[src/rtl/mux_arbiter_2to1.sv]
// mux_arbiter_2to1: two-requester round-robin arbiter driving a shared
// WIDTH-bit 2:1 select path into a one-word output register.
//
// Optional feature macro: ARB_LOCK_EN
//   defined   : 'lock' pins the grant to the current owner (owner flag).
//   undefined : 'lock' is ignored; pure round-robin.
//
// Handshakes:
//   Input side  : reqX=1 offers dataX; ackX=1 (combinational) means the word
//                 is taken at the coming rising edge. The requester holds
//                 reqX/dataX stable until it sees ackX, then may drop/change.
//   Output side : out_valid=1 means out_data/out_src hold an undelivered
//                 word; it is consumed at an edge where out_valid & out_ready.
//                 While out_valid & ~out_ready the word is held stable.
module mux_arbiter_2to1 #(
  parameter int WIDTH = 16,
  parameter int CNT_W = 8
) (
  input  logic             clk,
  input  logic             rst,
  input  logic             req0,
  input  logic [WIDTH-1:0] data0,
  output logic             ack0,
  input  logic             req1,
  input  logic [WIDTH-1:0] data1,
  output logic             ack1,
  input  logic             lock,
  output logic             sel,
  output logic             out_valid,
  output logic [WIDTH-1:0] out_data,
  output logic             out_src,
  input  logic             out_ready,
  output logic [CNT_W-1:0] gnt_cnt0,
  output logic [CNT_W-1:0] gnt_cnt1,
  output logic             o_dbg_state
);

  typedef enum logic {
    S_IDLE = 1'b0,
    S_FULL = 1'b1
  } state_t;

  state_t           r_state;
  logic [WIDTH-1:0] r_out_data;
  logic             r_out_src;
  logic             r_last;
  logic [CNT_W-1:0] r_cnt0;
  logic [CNT_W-1:0] r_cnt1;

  logic             w_space;
  logic             w_elig0;
  logic             w_elig1;
  logic             w_accept;
  logic             w_winner;

`ifdef ARB_LOCK_EN
  logic             r_owner;

  // While the owner flag is set only the last winner may be granted.
  always_comb begin
    w_elig0 = req0 & (~r_owner | (r_last == 1'b0));
    w_elig1 = req1 & (~r_owner | (r_last == 1'b1));
  end

  // Owner flag follows 'lock' as sampled on each accepted word.
  always_ff @(posedge clk) begin
    if (rst) begin
      r_owner <= 1'b0;
    end else if (w_accept) begin
      r_owner <= lock;
    end
  end
`else
  logic w_unused_lock;
  assign w_unused_lock = lock;

  // Without locking, any asserted request is eligible.
  always_comb begin
    w_elig0 = req0;
    w_elig1 = req1;
  end
`endif

  // Space exists when the output register is empty or is being drained now;
  // a tie goes to the requester that did not win last.
  always_comb begin
    w_space  = (r_state == S_IDLE) | out_ready;
    w_accept = ~rst & w_space & (w_elig0 | w_elig1);
    if (w_elig0 & w_elig1) begin
      w_winner = ~r_last;
    end else begin
      w_winner = w_elig1;
    end
  end

  // Handshake and mux select outputs; idle sel shows the previous winner.
  always_comb begin
    ack0 = w_accept & ~w_winner;
    ack1 = w_accept &  w_winner;
    sel  = w_accept ? w_winner : r_last;
  end

  // Output-register FSM: capture the winning word, hold it until drained.
  always_ff @(posedge clk) begin
    if (rst) begin
      r_state    <= S_IDLE;
      r_out_data <= '0;
      r_out_src  <= 1'b0;
      r_last     <= 1'b1;
    end else begin
      case (r_state)
        S_IDLE: begin
          if (w_accept) begin
            r_state <= S_FULL;
          end
        end
        S_FULL: begin
          if (out_ready && !w_accept) begin
            r_state <= S_IDLE;
          end
        end
        default: r_state <= S_IDLE;
      endcase
      if (w_accept) begin
        r_out_data <= w_winner ? data1 : data0;
        r_out_src  <= w_winner;
        r_last     <= w_winner;
      end
    end
  end

  // Per-requester grant counters, wrapping modulo 2**CNT_W.
  always_ff @(posedge clk) begin
    if (rst) begin
      r_cnt0 <= '0;
      r_cnt1 <= '0;
    end else begin
      if (ack0) begin
        r_cnt0 <= r_cnt0 + CNT_W'(1);
      end
      if (ack1) begin
        r_cnt1 <= r_cnt1 + CNT_W'(1);
      end
    end
  end

  assign out_valid   = (r_state == S_FULL);
  assign out_data    = r_out_data;
  assign out_src     = r_out_src;
  assign gnt_cnt0    = r_cnt0;
  assign gnt_cnt1    = r_cnt1;
  assign o_dbg_state = r_state;

endmodule

[config.mk]
export PLATFORM = asap7
export DESIGN_NAME = mux_arbiter_2to1
export DESIGN_NICKNAME = d
export VERILOG_FILES = /design/src/rtl/mux_arbiter_2to1.sv
export SDC_FILE = /design/constraint.sdc
export NUM_CORES = 1
export LEC_CHECK = 0
export BUFFER_PORTS_ARGS = -buffer_cell BUFx2_ASAP7_75t_R
export CAP_MARGIN = 10
export CORE_MARGIN = 1.5
export CORE_UTILIZATION = 46
export CORNER = WC
export CTS_CLUSTER_DIAMETER = 30
export DETAILED_ROUTE_END_ITERATION = 10
export GPL_TIMING_DRIVEN = 0
export PLACE_DENSITY = 0.77
export SKIP_CTS_REPAIR_TIMING = 1
export SYNTH_ARGS = -nofsm -noshare
export SYNTH_HDL_FRONTEND = slang
export SYNTH_SLANG_ARGS = --single-unit
[constraint.sdc]
# times in ps, capacitances in fF
create_clock -name clk -period 361 [get_ports clk]
set_clock_uncertainty 10 [all_clocks]
set_input_delay 36.1 -clock clk [delete_from_list [all_inputs] [get_ports clk]]
set_output_delay 36.1 -clock clk [all_outputs]
set_load 10 [all_outputs]
[asap7_excerpts/config.mk]
# From asap7/config.mk (excerpt)
# A value set with ?= is a default, which the design's own settings replace.
export DONT_USE_CELLS          = *x1p*_ASAP7* *xp*_ASAP7*
export DONT_USE_CELLS          += SDF* ICG*
export MIN_ROUTING_LAYER       ?= M2
export MIN_CLK_ROUTING_LAYER   ?= M4
export MAX_ROUTING_LAYER       ?= M7
[asap7_excerpts/tech.lef]
# From asap7/lef/asap7_tech_1x_201209.lef (excerpt)
LAYER M2
  TYPE ROUTING ;
  DIRECTION HORIZONTAL ;
  WIDTH 0.018 ;
  PITCH 0.045 0.036 ;
END M2
LAYER M3
  TYPE ROUTING ;
  DIRECTION VERTICAL ;
  PITCH 0.036 ;
  WIDTH 0.018 ;
END M3
LAYER M4
  TYPE ROUTING ;
  DIRECTION HORIZONTAL ;
  PITCH 0.048 ;
  WIDTH 0.024 ;
END M4
LAYER M5
  TYPE ROUTING ;
  DIRECTION VERTICAL ;
  PITCH 0.048 ;
  WIDTH 0.024 ;
END M5
LAYER M6
  TYPE ROUTING ;
  DIRECTION HORIZONTAL ;
  PITCH 0.064 ;
  WIDTH 0.032 ;
END M6
LAYER M7
  TYPE ROUTING ;
  DIRECTION VERTICAL ;
  PITCH 0.064 ;
  WIDTH 0.032 ;
  TYPE ROUTING ;
  DIRECTION VERTICAL ;
END M7
# From asap7/lef/asap7sc7p5t_28_R_1x_220121a.lef (excerpt)
SITE asap7sc7p5t
  CLASS CORE ;
  SIZE 0.054 BY 0.270 ;
END asap7sc7p5t
[asap7_excerpts/setRC.tcl]
# From asap7/setRC.tcl (excerpt)
# kohm/um and fF/um, for estimates until the routed wires are extracted.
set_layer_rc -layer M2 -resistance 4.62311E-02 -capacitance 1.84542E-01
set_layer_rc -layer M3 -resistance 3.63251E-02 -capacitance 1.53955E-01
set_layer_rc -layer M4 -resistance 2.03083E-02 -capacitance 1.89434E-01
set_layer_rc -layer M5 -resistance 1.93005E-02 -capacitance 1.71593E-01
set_layer_rc -layer M6 -resistance 1.18619E-02 -capacitance 1.76146E-01
set_layer_rc -layer M7 -resistance 1.25311E-02 -capacitance 1.47030E-01
set_wire_rc -signal -resistance 3.23151E-02 -capacitance 1.73323E-01
set_wire_rc -clock -resistance 5.13971E-02 -capacitance 1.44549E-01
[asap7_excerpts/cells.lib]
/* An excerpt, not the whole library; the values are those that the flow read. Cells: for some kinds
   of gate, the type with the most total area after synthesis (run 1). Some cells of the worst setup
   path after synthesis (run 1) are included. Some of that path's arcs have their delay table, in
   full. Units and nominal conditions, the same in each file, are given once. Other cells,
   attributes and tables are omitted. */
/* asap7/lib/NLDM/asap7sc7p5t_AO_RVT_SS_nldm_211120.lib.gz */
library (asap7sc7p5t_AO_RVT_SS_nldm_211120) {
  delay_model : table_lookup;
  capacitive_load_unit (1,ff);
  leakage_power_unit : "1pW";
  time_unit : "1ps";
  voltage_unit : "1V";
  nom_temperature : 100;
  nom_voltage : 0.63;
  operating_conditions (PVT_0P63V_100C) {
    process : 1;
    temperature : 100;
    voltage : 0.63;
  }
  cell (AO21x1_ASAP7_75t_R) {
    area : 0.08748;
    leakage_power () {
      value : 1595.57;
    }
    pin (Y) {
      direction : output;
      function : "(A1 * A2) + (B)";
    }
    pin (A1) {
      direction : input;
      capacitance : 0.514506;
    }
    pin (A2) {
      direction : input;
      capacitance : 0.528252;
    }
    pin (B) {
      direction : input;
      capacitance : 0.529141;
    }
  }
}
/* asap7/lib/NLDM/asap7sc7p5t_INVBUF_RVT_SS_nldm_220122.lib.gz */
library (asap7sc7p5t_INVBUF_RVT_SS_nldm_211120) {
  lu_table_template (delay_template_7x7_x1) {
    variable_1 : input_net_transition;
    variable_2 : total_output_net_capacitance;
  }
  cell (BUFx2_ASAP7_75t_R) {
    area : 0.0729;
    leakage_power () {
      value : 1885.9;
    }
    pin (Y) {
      direction : output;
      function : "A";
    }
    pin (A) {
      direction : input;
      capacitance : 0.5065;
    }
  }
  cell (INVx1_ASAP7_75t_R) {
    area : 0.04374;
    leakage_power () {
      value : 707.158;
    }
    pin (Y) {
      direction : output;
      function : "!A";
      timing () {
        related_pin : "A";
        timing_sense : negative_unate;
        timing_type : combinational;
        cell_rise (delay_template_7x7_x1) {
          index_1 ("5, 10, 20, 40, 80, 160, 320");
          index_2 ("0.72, 1.44, 2.88, 5.76, 11.52, 23.04, 46.08");
          values ( \
            "9.93603, 14.6233, 23.8787, 42.3144, 79.1168, 152.711, 299.817", \
            "11.7055, 16.4251, 25.6911, 44.1006, 80.8881, 154.471, 301.598", \
            "15.21, 20.0288, 29.3156, 47.7034, 84.4857, 158.116, 305.027", \
            "20.1677, 26.8262, 36.9058, 55.3468, 92.0173, 165.379, 312.396", \
            "26.7299, 36.0015, 49.924, 70.5385, 107.323, 180.453, 327.172", \
            "35.0102, 47.861, 67.3146, 96.2208, 137.845, 211.234, 357.597", \
            "45.5214, 63.2034, 89.6068, 130.32, 188.379, 272.288, 419.513" \
          );
        }
      }
    }
    pin (A) {
      direction : input;
      capacitance : 0.578766;
    }
  }
}
/* asap7/lib/NLDM/asap7sc7p5t_OA_RVT_SS_nldm_211120.lib.gz */
library (asap7sc7p5t_OA_RVT_SS_nldm_211120) {
  cell (OA21x2_ASAP7_75t_R) {
    area : 0.10206;
    leakage_power () {
      value : 2495.68;
    }
    pin (Y) {
      direction : output;
      function : "(A1 * B) + (A2 * B)";
    }
    pin (A1) {
      direction : input;
      capacitance : 0.513005;
    }
    pin (A2) {
      direction : input;
      capacitance : 0.542924;
    }
    pin (B) {
      direction : input;
      capacitance : 0.531608;
    }
  }
}
/* asap7/lib/NLDM/asap7sc7p5t_SEQ_RVT_SS_nldm_220123.lib */
library (asap7sc7p5t_SEQ_RVT_SS_nldm_220123) {
  cell (DFFHQNx1_ASAP7_75t_R) {
    area : 0.2916;
    leakage_power () {
      value : 3148.24;
    }
    pin (QN) {
      direction : output;
      function : "IQN";
    }
    pin (CLK) {
      direction : input;
      capacitance : 0.446638;
    }
    pin (D) {
      direction : input;
      capacitance : 0.524726;
    }
    ff (IQN,IQNN) {
      clocked_on : "CLK";
      next_state : "!D";
    }
  }
}
/* asap7/lib/NLDM/asap7sc7p5t_SIMPLE_RVT_SS_nldm_211120.lib.gz */
library (asap7sc7p5t_SIMPLE_RVT_SS_nldm_211120) {
  lu_table_template (delay_template_7x7_x1) {
    variable_1 : input_net_transition;
    variable_2 : total_output_net_capacitance;
  }
  cell (AND4x1_ASAP7_75t_R) {
    area : 0.10206;
    pin (Y) {
      direction : output;
      function : "(A * B * C * D)";
      timing () {
        related_pin : "B";
        timing_sense : positive_unate;
        timing_type : combinational;
        cell_rise (delay_template_7x7_x1) {
          index_1 ("5, 10, 20, 40, 80, 160, 320");
          index_2 ("0.72, 1.44, 2.88, 5.76, 11.52, 23.04, 46.08");
          values ( \
            "41.2075, 47.7128, 58.716, 78.2764, 115.579, 189.352, 336.595", \
            "42.3584, 48.8892, 59.8913, 79.4636, 116.759, 190.543, 337.783", \
            "44.5637, 51.158, 62.1317, 81.7258, 119.025, 192.821, 340.045", \
            "49.3543, 55.7968, 66.75, 86.3224, 123.52, 197.304, 344.544", \
            "57.5649, 64.2542, 75.4826, 95.1994, 132.571, 206.376, 353.638", \
            "70.1957, 77.0123, 88.434, 108.48, 146.364, 220.27, 367.512", \
            "89.2526, 96.5832, 108.334, 128.777, 166.628, 241.102, 388.857" \
          );
        }
      }
    }
    pin (A) {
      direction : input;
      capacitance : 0.553061;
    }
    pin (B) {
      direction : input;
      capacitance : 0.510941;
    }
    pin (C) {
      direction : input;
      capacitance : 0.507309;
    }
    pin (D) {
      direction : input;
      capacitance : 0.526481;
    }
  }
}
# Word level (Yosys, flattened, before mapping)
# Cells that the tools add are included.
[word_totals]
ff_bits = 35
output_inout_bits = 38
wordCells = 27
[op_classes]
add_sub_neg = 2
mux = 6
bitwise = 11
n_reduce_logical = 2
[op_table]
columns = ["op", "count"]
rows = [
  ["$add A8 B1 Y8 const B", 2],
  ["$mux W16", 1],
  ["$and A1 B1 Y1", 5],
  ["$mux W1", 4],
  ["$not A1 Y1", 4],
  ["$or A1 B1 Y1", 2],
  ["$pmux W1 S2", 1],
  ["$logic_and A1 B1 Y1", 1],
  ["$logic_not A1 Y1", 1],
]

# Logic depth before layout (Yosys ltp)
# Gate-level depths: netlist (run 1).
[depth]
word_depth = 8
ltp_mapped = 6
depth_no_buf = 5

# Least setup slack after synthesis (run 1)
# OpenSTA, ideal clock, no wires.
[synth_path]
kind = "flip-flop to flip-flop"
startpoint = "register r_cnt0[3] (netlist: gnt_cnt0[3])"
endpoint = "register r_cnt0[5] (netlist: gnt_cnt0[5])"
arrival_ps = 350.1
required_ps = 324.1
path_slack_ps = -26.0
path_stages_with_launch = 6
path_buffers = 1
period_less_slack_ps = 387.0
cell_sequence = "DFFHQNx1 INVx1 AND4x1 AO21x1 OA211x2 BUFx6f"
[synth_between]
elab_chain_len = 1
[synth_lines]
columns = ["item", "line_no", "rtl"]
rows = [
  ["start, declared", "47", "logic [CNT_W-1:0] r_cnt0;"],
  ["start signal, assigned", "139", "r_cnt0 <= r_cnt0 + CNT_W'(1);"],
  ["$add A8 B1 Y8", "139", ""],
]
# Every way passes these cells.
# A chain may end at the register's enable or synchronous reset.

# Worst setup path after layout (run 1)
[layout_path]
startpoint = "register r_state (netlist: o_dbg_state)"
endpoint = "output sel"
[layout_between]
elab_chain_len = 5
[layout_lines]
columns = ["item", "line_no", "rtl"]
rows = [
  ["start, declared", "43", "state_t r_state;"],
  ["start signal, assigned", "106", "r_state <= S_IDLE;"],
  ["start signal, assigned", "114", "r_state <= S_FULL;"],
  ["start signal, assigned", "119", "r_state <= S_IDLE;"],
  ["$not A1 Y1", "-", ""],
  ["$or A1 B1 Y1", "87", "w_space = (r_state == S_IDLE) | out_ready;"],
  ["$and A1 B1 Y1 (2 in series)", "88", "w_accept = ~rst & w_space & (w_elig0 | w_elig1);"],
  ["$mux W1", "-", ""],
  ["end, declared", "28", "output logic sel,"],
]
# Every way passes these cells.

# Cells and area after synthesis (run 1), for the excerpt's cell types
[synth_cell_usage]
columns = ["cell", "count", "total_area_um2"]
rows = [
  ["DFFHQNx1", 35, 10.206],
  ["OA21x2", 34, 3.470],
  ["AO21x1", 22, 1.925],
  ["INVx1", 36, 1.575],
  ["BUFx2", 13, 0.948],
  ["AND4x1", 3, 0.306],
  ["other types (20)", 83, 9.535],
  ["all cells", 226, 27.964],
]

# Cell delays on the worst setup path before layout (run 1)
# OpenSTA, ideal clock, no wires.
[synth_launch]
kind = "flip-flop to flip-flop"
launch_clock_arrival_ps = 0.0
[synth_arcs]
columns = ["cell", "pins", "edges", "in_slew_ps", "load_fF", "cell_delay_ps", "out_arrival_ps"]
rows = [
  ["DFFHQNx1", "CLK -> QN", "rise -> fall", 0.0, 3.33, 91.5, 91.5],
  ["INVx1", "A -> Y", "fall -> rise", 59.1, 10.51, 92.9, 184.3],
  ["AND4x1", "B -> Y", "rise -> rise", 155.0, 1.06, 72.6, 256.9],
  ["AO21x1", "A2 -> Y", "rise -> rise", 31.0, 0.36, 29.7, 286.6],
  ["OA211x2", "B -> Y", "rise -> rise", 15.5, 1.12, 40.3, 326.9],
  ["BUFx6f", "A -> Y", "rise -> rise", 20.6, 0.52, 23.2, 350.1],
]
[synth_capture]
arrival_ps = 350.1
required_ps = 324.1
path_slack_ps = -26.0

==> results by group, run 1 <==
Critical path
  • Crit Path Max Fanout: 3
  • Worst Path Class, Setup: flop to primary output
  • Startpoint types: flop
  • Critical Path Sink Type: primary output
  • Worst path required time: 315 ps
  • Worst Path Arrival: 370 ps

Floorplan
  • DIE HEIGHT: about 11 µm
  • Die ar.: between 100 and 150 µm²
  • Core Footprint: 58.79 µm²
  • Die Wd: 10.80 µm
  • IO Pins: 76
  • Row count: 28
  • Initial core utilization: between 40% and 50%

Final layout
  • Share of cells above drive strength 1: about three fifths
  • Ant diodes: 0
  • Area grow syn2layout: 32.07%
  • Commonest cells after routing, fill and taps aside: BUFx2 (100), INVx1 (35), DFFHQNx1 (35), OA21x2 (34), AO21x1 (22)
  • Commonest non-fill, non-tap cell in the layout: BUFx2
  • Nets@finish: 359

CTS
  • Clock latency on the worst-skew pair: 76 ps
  • CTS tree: built
  • Clk buf depth: 2
  • Worst-path clk slew: 46 ps
  • Clock Sinks: 35
  • H-tree levels: 2
  • Root buffer cell: BUFx2
  • Total CTS buffers: 5

Power and ir drop
  • Logic pwr share: between 30 and 40%
  • Net Switching: a little under 0.07 mW
  • Pwr dens: 5560 nW/µm²
  • Switching Share: 33.22%
  • P_int: 0.1366 mW
  • VDD IR-drop max: about 1.5 mV
  • Power Total: 0.2053 mW
  • Static leakage: 495.0 nW
  • Reg power frac: 47.4%
  • Clock power frac: 19.7%

Synthesis
  • Async S/R FF share, synth: 0%
  • #FFs+latches synth: 35
  • Ys flop type: DFFHQNx1
  • Sequential area share after synthesis: ~36%
  • Mapped Cells: 226
  • Simple-gate portion of the synthesized area: 12.72%
  • Syn_nets: 264
  • Avg Inst Size Synth: ~0.12 µm²
  • Largest family of logic cells by synthesized area: compound AO/OA/AOI/OAI gates
  • Compound-Gate Fraction of Synth Area: a little under two fifths
  • Post-synthesis adder-cell area fraction: 0%
  • Synthesized area: 27.96 µm²
  • Yosys warns: 1
  • Synth cell types: 26
  • Xor/xnor share of the synthesized area: 0.5735%

Placed design
  • GPL Wtd Cong: 0.5394
  • Post-DP HPWL: roughly 500 µm
  • IO Port Bufs: 74

Drt
  • DRT Pass-1 Iters: 4
  • Via count: 2455
  • DRC Markers: 0
  • M2 Wirelength: 257 µm
  • WL final: 661 µm
  • Vias/cell: 6.529
  • M3 Wirelength: 292 µm
  • Routed wire per std cell: roughly 1.8 µm
  • Initial DRC Count: 29
  • Post-DRT Antenna Nets: 0
  • M4 WL: around 84 µm

Global routing
  • Vias in the first global route: 2220
  • First-pass GRT wire length: 993 µm
  • Largest net degree at the start of global routing: 11
  • Total gr overflow: 0
  • Total track usage: 6.811%

Run status
  • Status: complete, but fails checks
  • Violated checks: negative setup slack

STA
  • Worst Slack Setup Final: -55.15 ps
  • Hold Slack: 9.756 ps
  • Max Fclk: approximately 2.4 GHz
  • Worst-Margin Slew: 89.14 ps
  • Hold Violations, Final: 0
  • Unrepaired setup endpoints after global routing: true
  • Slew headroom: 72.14%
  • Final period util: 115.3%
  • Final-report setup violation count: 4
  • Tmin final: ~420 ps
  • Pins Over Slew Limit: 0

Worst hold path
  • Kind of path behind the tightest hold check: input pin to flop

Flow run
  • Max cap viols: 0
==> synth_stat cells, drive strengths merged, types with 4 or more instances <==
cell type	number	share of area [%]
BUF	20	6.2
NOR2	7	2.2
OR2	5	1.6
AOI211	4	2.5
OAI21	4	1.7
DFFHQN	35	36
OA211	20	8.3
INV	38	6.1
OR3	10	3.1
AO21	22	6.9
AOI21	5	2.1
OA21	34	12
AND3	4	1.4
OR4	4	1.5
==> cells by family (layout without fill, tap and decap cells) <==
logic type,count (synthesis),in the layout
compound gates,94,94
simple gates,38,38
flops,35,35
buf+inv,58,152
xor+xnor,1,1
==> power groups by stage <==
stage	clock [mW]	sequential, mW	combinational, mW
after floorplan	0	0.101	0.0487
after global placement	0	0.101	0.0630
after detailed placement	0	0.101	0.0632
after CTS	0.0411	0.0976	0.0634
after global routing	0.0439	0.0976	0.0698
final	0.0404	0.0974	0.0675
==> path summary, 6_finish.rpt <==
kind	endpoint	slack (ps)	startpoint	depth (start not counted)
max	sel	-55	o_dbg_state	5
max reg2reg	gnt_cnt0[0]	-15	o_dbg_state	7
min	out_data[2]	10	data0[2]	3
min reg2reg	gnt_cnt0[4]	78	gnt_cnt0[4]	1
==> per-layer routing <==
metal  share of wire [%]  GRT usage, %  up-vias
M7                     0             0        -
M6                     0             0        0
M5                   4.1         2.200        0
M4                    13         4.678       38
M3                    44         12.50      156
M2                    39         14.11     1299
M1                     -             -      962
==> worst max-delay path: stages (launching register included) <==
cell      delay, ps
DFFHQNx1         96
NOR2x1           29
OR4x1            82
INVx4            23
AOI21x1          21
BUFx6f           40
==> area by class of cell <==
| cell class | instances | area [µm²] |
|---|---|---|
| Fill cell | 342 | 21.86 |
| Inverter | 38 | 1.735 |
| Tap cell | 56 | 1.633 |
| Sequential cell | 35 | 10.21 |
| Clock buffer | 6 | 0.4374 |
| Timing Repair Buffer | 90 | 7.086 |
| Buffer | 18 | 1.458 |
| Multi-Input combinational cell | 133 | 14.38 |
==> sequential cells by signal, summed over array words and instances, names as in the netlist <==
signal       flops
out_data        16
r_last           1
gnt_cnt0         8
o_dbg_state      1
out_src          1
gnt_cnt1         8
==> per-stage QoR <==
| stage | TNS (ps) | utilization [%] | setup WS, ps | cell area, µm² | cells |
|---|---|---|---|---|---|
| after global placement | 0 | 59.57 | 0.2086 | 35.02 | 356 |
| after CTS | -228.2 | 60.32 | -79.85 | 35.46 | 362 |
| after floorplan | -33.04 | - | -18.84 | 27.99 | 226 |
| after global routing | -211.0 | 62.82 | -66.26 | 36.93 | 376 |
| after detailed placement | -1.167 | 59.57 | -1.167 | 35.02 | 356 |
| final | -174.9 | 62.82 | -55.15 | 36.93 | 376 |
(Power assumes the default switching activity.)
==> run 2, diff against run 1 <==
--- a/config.mk
+++ b/config.mk
@@ -8,12 +8,11 @@
 export BUFFER_PORTS_ARGS = -buffer_cell BUFx2_ASAP7_75t_R
 export CAP_MARGIN = 10
 export CORE_MARGIN = 1.5
-export CORE_UTILIZATION = 46
+export CORE_UTILIZATION = 30
 export CORNER = WC
 export CTS_CLUSTER_DIAMETER = 30
 export DETAILED_ROUTE_END_ITERATION = 10
 export GPL_TIMING_DRIVEN = 0
-export PLACE_DENSITY = 0.77
 export SKIP_CTS_REPAIR_TIMING = 1
 export SYNTH_ARGS = -nofsm -noshare
 export SYNTH_HDL_FRONTEND = slang
==> run 2 against run 1 <==
The flow still finishes with violations (negative setup slack). Maximum frequency up 1.1%. Sequential power about the same. Cell count up 4.5%. Die area up 37%. Register-to-register slack worse by 11 ps. Final area up 2.0%. Sequential share of layout area down 0.55 points. Utilization down 21 points. Critical path type unchanged. Critical endpoint is now ack1. Largest power group unchanged.
==> results by group, run 2 (same netlist as run 1, synthesis figures left out) <==
Run status
  • Status: complete, but fails checks
  • Violated checks: negative setup slack

Drt
  • Vias/cell: 5.875
  • Initial DRC Count: 22
  • Via count: 2309
  • DRC Markers: 0
  • DRT Pass-1 Iters: 2
  • WL final: 690 µm
  • Post-DRT Antenna Nets: 0
  • Routed wire per std cell: 1.756 µm

CTS
  • Worst-path clk slew: between 40 and 50 ps
  • H-tree levels: 2
  • Clock Sinks: 35
  • Total CTS buffers: 5
  • Clk buf depth: 2
  • Root buffer cell: BUFx2
  • Clock latency on the worst-skew pair: 76 ps
  • CTS tree: built

Final layout
  • Ant diodes: 0
  • Area grow syn2layout: 34.73%
  • Nets@finish: 362
  • Commonest cells after routing, fill and taps aside: BUFx2 (102), INVx1 (35), DFFHQNx1 (35), OA21x2 (34), AO21x1 (22)
  • Max FFs per register: 16
  • Commonest non-fill, non-tap cell in the layout: BUFx2
  • Share of cells above drive strength 1: between 50% and 60%

Power and ir drop
  • VDD IR-drop max: about 1.4 mV
  • Reg power frac: 47.1%
  • Logic pwr share: 32.9%
  • Static leakage: 505.7 nW
  • Switching Share: 33.52%
  • Clock power frac: 20.0%
  • Pwr dens: around 5500 nW/µm²
  • Net Switching: 0.06930 mW
  • P_int: 0.1370 mW

Critical path
  • Worst Path Arrival: 366 ps
  • Worst path required time: 315 ps
  • Critical Path Sink Type: primary output
  • Startpoint types: flop
  • Worst Path Class, Setup: flop to primary output
  • Reg2reg path depth: 8
  • R2R Path Start: o_dbg_state
  • Crit Path Max Fanout: 5
  • FF-to-FF setup slack: -26 ps
  • Setup crit start: o_dbg_state

Floorplan
  • Core Footprint: between 90 and 100 µm²
  • Die ar.: 160.1 µm²
  • DIE HEIGHT: approximately 13 µm
  • Die Wd: 12.65 µm
  • Initial core utilization: 30.79%
  • Row count: 35
  • IO Pins: 76

Flow run
  • Max cap viols: 0

Worst hold path
  • Hold path cells: 3
  • Hold Startpoint: data0[6]
  • Kind of path behind the tightest hold check: input pin to flop

Global routing
  • First-pass GRT wire length: 1.105 mm
  • Total track usage: 5.317%
  • Total gr overflow: 0
  • Largest net degree at the start of global routing: 11
  • Vias in the first global route: 2273

STA
  • Final-report setup violation count: 6
  • Unrepaired setup endpoints after global routing: true
  • Tmin final: 411.8 ps
  • Setup TNS: -178.0 ps
  • Slew headroom: 71.67%
  • Worst-Margin Slew: approximately 90 ps
  • Max Fclk: 2.428 GHz
  • Hold Slack: 7.555 ps
  • Hold Violations, Final: 0
  • Worst Slack Setup Final: -50.80 ps
  • Final period util: 114.1%
  • Pins Over Slew Limit: 0

Placed design
  • IO Port Bufs: 74
  • GPL Wtd Cong: around 0.54
  • Post-DP HPWL: 539.9 µm
run 2: cell count changes in the layout (fill, tap and decap cells not counted), sizes merged:
cell and delta:
BUF +3
run 2: worst max-delay path, stage by stage (launching register included):
cell	delay, ps
DFFHQNx1	98
OR2x2	47
OA211x2	67
AND2x4	40
BUFx6f	36
run 2: final cells by class:
| type | instances | area, µm² |
|---|---|---|
| Tap cell | 70 | 2.041 |
| Sequential cell | 35 | 10.21 |
| Multi-Input combinational cell | 133 | 14.39 |
| Inverter | 38 | 1.735 |
| Timing Repair Buffer | 91 | 7.115 |
| Buffer | 20 | 1.750 |
| Fill cell | 511 | 53.16 |
| Clock buffer | 6 | 0.4374 |
run 2: power by group through the flow:
stage               combinational, mW  sequential (mW)  clock [mW]
floorplan                      0.0487            0.101           0
global placement               0.0635            0.101           0
detailed placement             0.0635            0.101           0
CTS                            0.0638           0.0975      0.0428
global route                   0.0706           0.0976      0.0453
finish                         0.0680           0.0974      0.0414
run 2: final timing paths:
path                 end
max                 ack1
min reg2reg  gnt_cnt0[4]
max reg2reg  gnt_cnt0[5]
min          out_data[6]
run 2: metal layers:
layer  up-vias  global-route usage [%]  wire length (µm)
M1         968                       -                 -
M2        1163                   11.46               284
M3         129                   9.448               296
M4          49                   2.859                68
M5           0                   2.487                40
M6           0                       0                 0
M7           -                       0                 0
run 2: through the flow:
stage | setup WS, ps | power [mW] | cell area (µm²) | util [%] | std cells
after floorplan | -18.84 | 0.1498 | 27.99 | - | 226
after global placement | -1.250 | 0.1648 | 35.43 | 39.00 | 370
final | -50.80 | 0.2068 | 37.67 | 41.48 | 393
after global routing | -66.58 | 0.2136 | 37.67 | 41.48 | 393
after CTS | -85.04 | 0.2041 | 35.87 | 39.49 | 376
after detailed placement | -4.982 | 0.1649 | 35.43 | 39.00 | 370
==> run 3, diff against run 2 <==
--- a/config.mk
+++ b/config.mk
@@ -7,6 +7,7 @@
 export LEC_CHECK = 0
 export BUFFER_PORTS_ARGS = -buffer_cell BUFx2_ASAP7_75t_R
 export CAP_MARGIN = 10
+export CORE_ASPECT_RATIO = 0.5
 export CORE_MARGIN = 1.5
 export CORE_UTILIZATION = 30
 export CORNER = WC
==> run 3 against run 2 <==
The flow still finishes with violations (negative setup slack). Critical endpoint unchanged. Largest cell class unchanged. Combinational power up 1%. Highest routed layer unchanged. Hold slack worse by 1.4 ps. Largest power group unchanged. First-iteration DRC count up 4.5%. Non-clock buffer count down 2. Via count up 4.6%. Wire length up 4.3%. Sequential power about the same.
==> results by group, run 3 (same netlist as run 1, synthesis figures left out) <==
Floorplan
  • DIE HEIGHT: 9.827 µm
  • Row count: 24
  • Initial core utilization: 31.71%
  • Core Footprint: 88.18 µm²
  • Die Wd: around 17 µm
  • IO Pins: 76
  • Die ar.: 163.6 µm²

STA
  • Unrepaired setup endpoints after global routing: true
  • Final-report setup violation count: 14
  • Hold Violations, Final: 0
  • Max Fclk: between 2 and 2.5 GHz
  • Worst Slack Setup Final: -47.90 ps
  • Hold Slack: 6.132 ps
  • Worst-Margin Slew: 93.70 ps
  • Slew headroom: 70.72%
  • Tmin final: 408.9 ps
  • Final period util: 113.3%
  • Pins Over Slew Limit: 0

CTS
  • Clk buf depth: 2
  • Root buffer cell: BUFx4
  • Clock latency on the worst-skew pair: 80 ps
  • Total CTS buffers: 5
  • H-tree levels: 2
  • Clock Sinks: 35
  • CTS tree: built
  • Worst-path clk slew: between 30 and 40 ps

Drt
  • Initial DRC Count: 23
  • Vias/cell: between 6 and 7
  • Routed wire per std cell: around 1.9 µm
  • Post-DRT Antenna Nets: 0
  • DRT Pass-1 Iters: 4
  • WL final: between 700 and 800 µm
  • Via count: 2415
  • DRC Markers: 0

Worst hold path
  • Kind of path behind the tightest hold check: input pin to flop
  • Worst hold path endpoint: out_data[1]
  • Hold Startpoint: data0[1]
  • Hold path cells: 3

Critical path
  • Worst path required time: 315 ps
  • FF-to-FF setup slack: -15 ps
  • CP cell instances: OR2x2 -> OA211x2 -> AND2x4 -> BUFx6f
  • Worst Path Arrival: 363 ps
  • Worst r2r dst: gnt_cnt0[4]
  • Worst Path Class, Setup: flop to primary output
  • Slowest cell on crit path: DFFHQNx1
  • Cell family with most CP delay: flip-flops
  • Crit Path Max Fanout: 4
  • Reg2reg path depth: 6
  • CP peak stage delay: 96 ps
  • Startpoint types: flop
  • Worst path bufs/invs: 1
  • Critical Path Sink Type: primary output
  • R2R Path Start: o_dbg_state

Placed design
  • Cells after DPL: 348
  • IO Port Bufs: 74
  • Cell Area, Placed: 34.79 µm²
  • Post-place setup slack: -6.175 ps
  • GPL Wtd Cong: 0.4992
  • Post-DP HPWL: 553 µm

Global routing
  • Total gr overflow: 0
  • Largest net degree at the start of global routing: 12
  • Total track usage: roughly 5.2%
  • Vias in the first global route: 2275
  • First-pass GRT wire length: around 1.1 mm

Final layout
  • Commonest non-fill, non-tap cell in the layout: BUFx2
  • Nets@finish: 360
  • Post-route insts no fill: 371
  • Share of cells above drive strength 1: 58.82%
  • Max FFs per register: 16
  • Commonest cells after routing, fill and taps aside: BUFx2 (94), INVx1 (35), DFFHQNx1 (35), OA21x2 (34), AO21x1 (22)
  • Area grow syn2layout: 33.63%
  • Ant diodes: 0
  • Design area: 37.37 µm²

Flow run
  • Max cap viols: 0

Run status
  • Violated checks: negative setup slack
  • Status: complete, but fails checks

Power and ir drop
  • Static leakage: 509.3 nW
  • VDD IR-drop max: 1.906 mV
  • Pwr dens: 6198 nW/µm²
==> run 3: cell type report <==
class                   count  area (µm²)
flip-flops and latches     35       10.21
clock inverters             1     0.07290
multi-input cells         133       14.38
fillers                   451       50.81
repair buffers             92       7.334
well taps                  48       1.400
plain buffers              17       1.414
clock buffers               7      0.8311
inverters                  38       1.735
==> run 3: report_power, final <==
group	switching (mW)	internal [mW]
clock network	0.0317	0.0334
logic	0.0398	0.0285
registers	0.00177	0.0959
total	0.0733	0.158
==> run 3: how the worst max path moves through the flow <==
| stage | start | to | slack (ps) | depth (start not counted) |
|---|---|---|---|---|
| 2_1_floorplan | o_dbg_state | r_last | -19 | 5 |
| 3_3_place_gp | gnt_cnt0[0] | gnt_cnt0[7] | -2 | 4 |
| 3_5_place_dp | gnt_cnt0[0] | gnt_cnt0[7] | -6 | 4 |
| 4_1_cts | o_dbg_state | ack1 | -84 | 4 |
| 5_1_grt | o_dbg_state | sel | -58 | 5 |
| 6_report | o_dbg_state | ack1 | -48 | 4 |
==> run 3: per-stage QoR <==
| stage | utilization (%) | setup TNS, ps | power (mW) |
|---|---|---|---|
| after global placement | 39.45 | -1.666 | 0.1647 |
| after global routing | 42.38 | -406.9 | 0.2381 |
| after floorplan | - | -33.04 | 0.1498 |
| after CTS | 40.48 | -237.1 | 0.2278 |
| after detailed placement | 39.45 | -6.175 | 0.1651 |
| final | 42.38 | -200.7 | 0.2316 |
==> run 3: per-layer routing <==
| layer | wire [µm] | up-vias | GRT usage [%] |
|---|---|---|---|
| M1 | - | 966 | - |
| M2 | 268 | 1242 | 10.67 |
| M3 | 347 | 148 | 10.36 |
| M4 | 55 | 59 | 1.887 |
| M5 | 49 | 0 | 2.310 |
| M6 | 0 | 0 | 0 |
| M7 | 0 | - | 0 |
==> run 3: worst min-delay path: stages <==
cell and delay (ps):
BUFx2 23, AO21x1 29, OA21x2 34
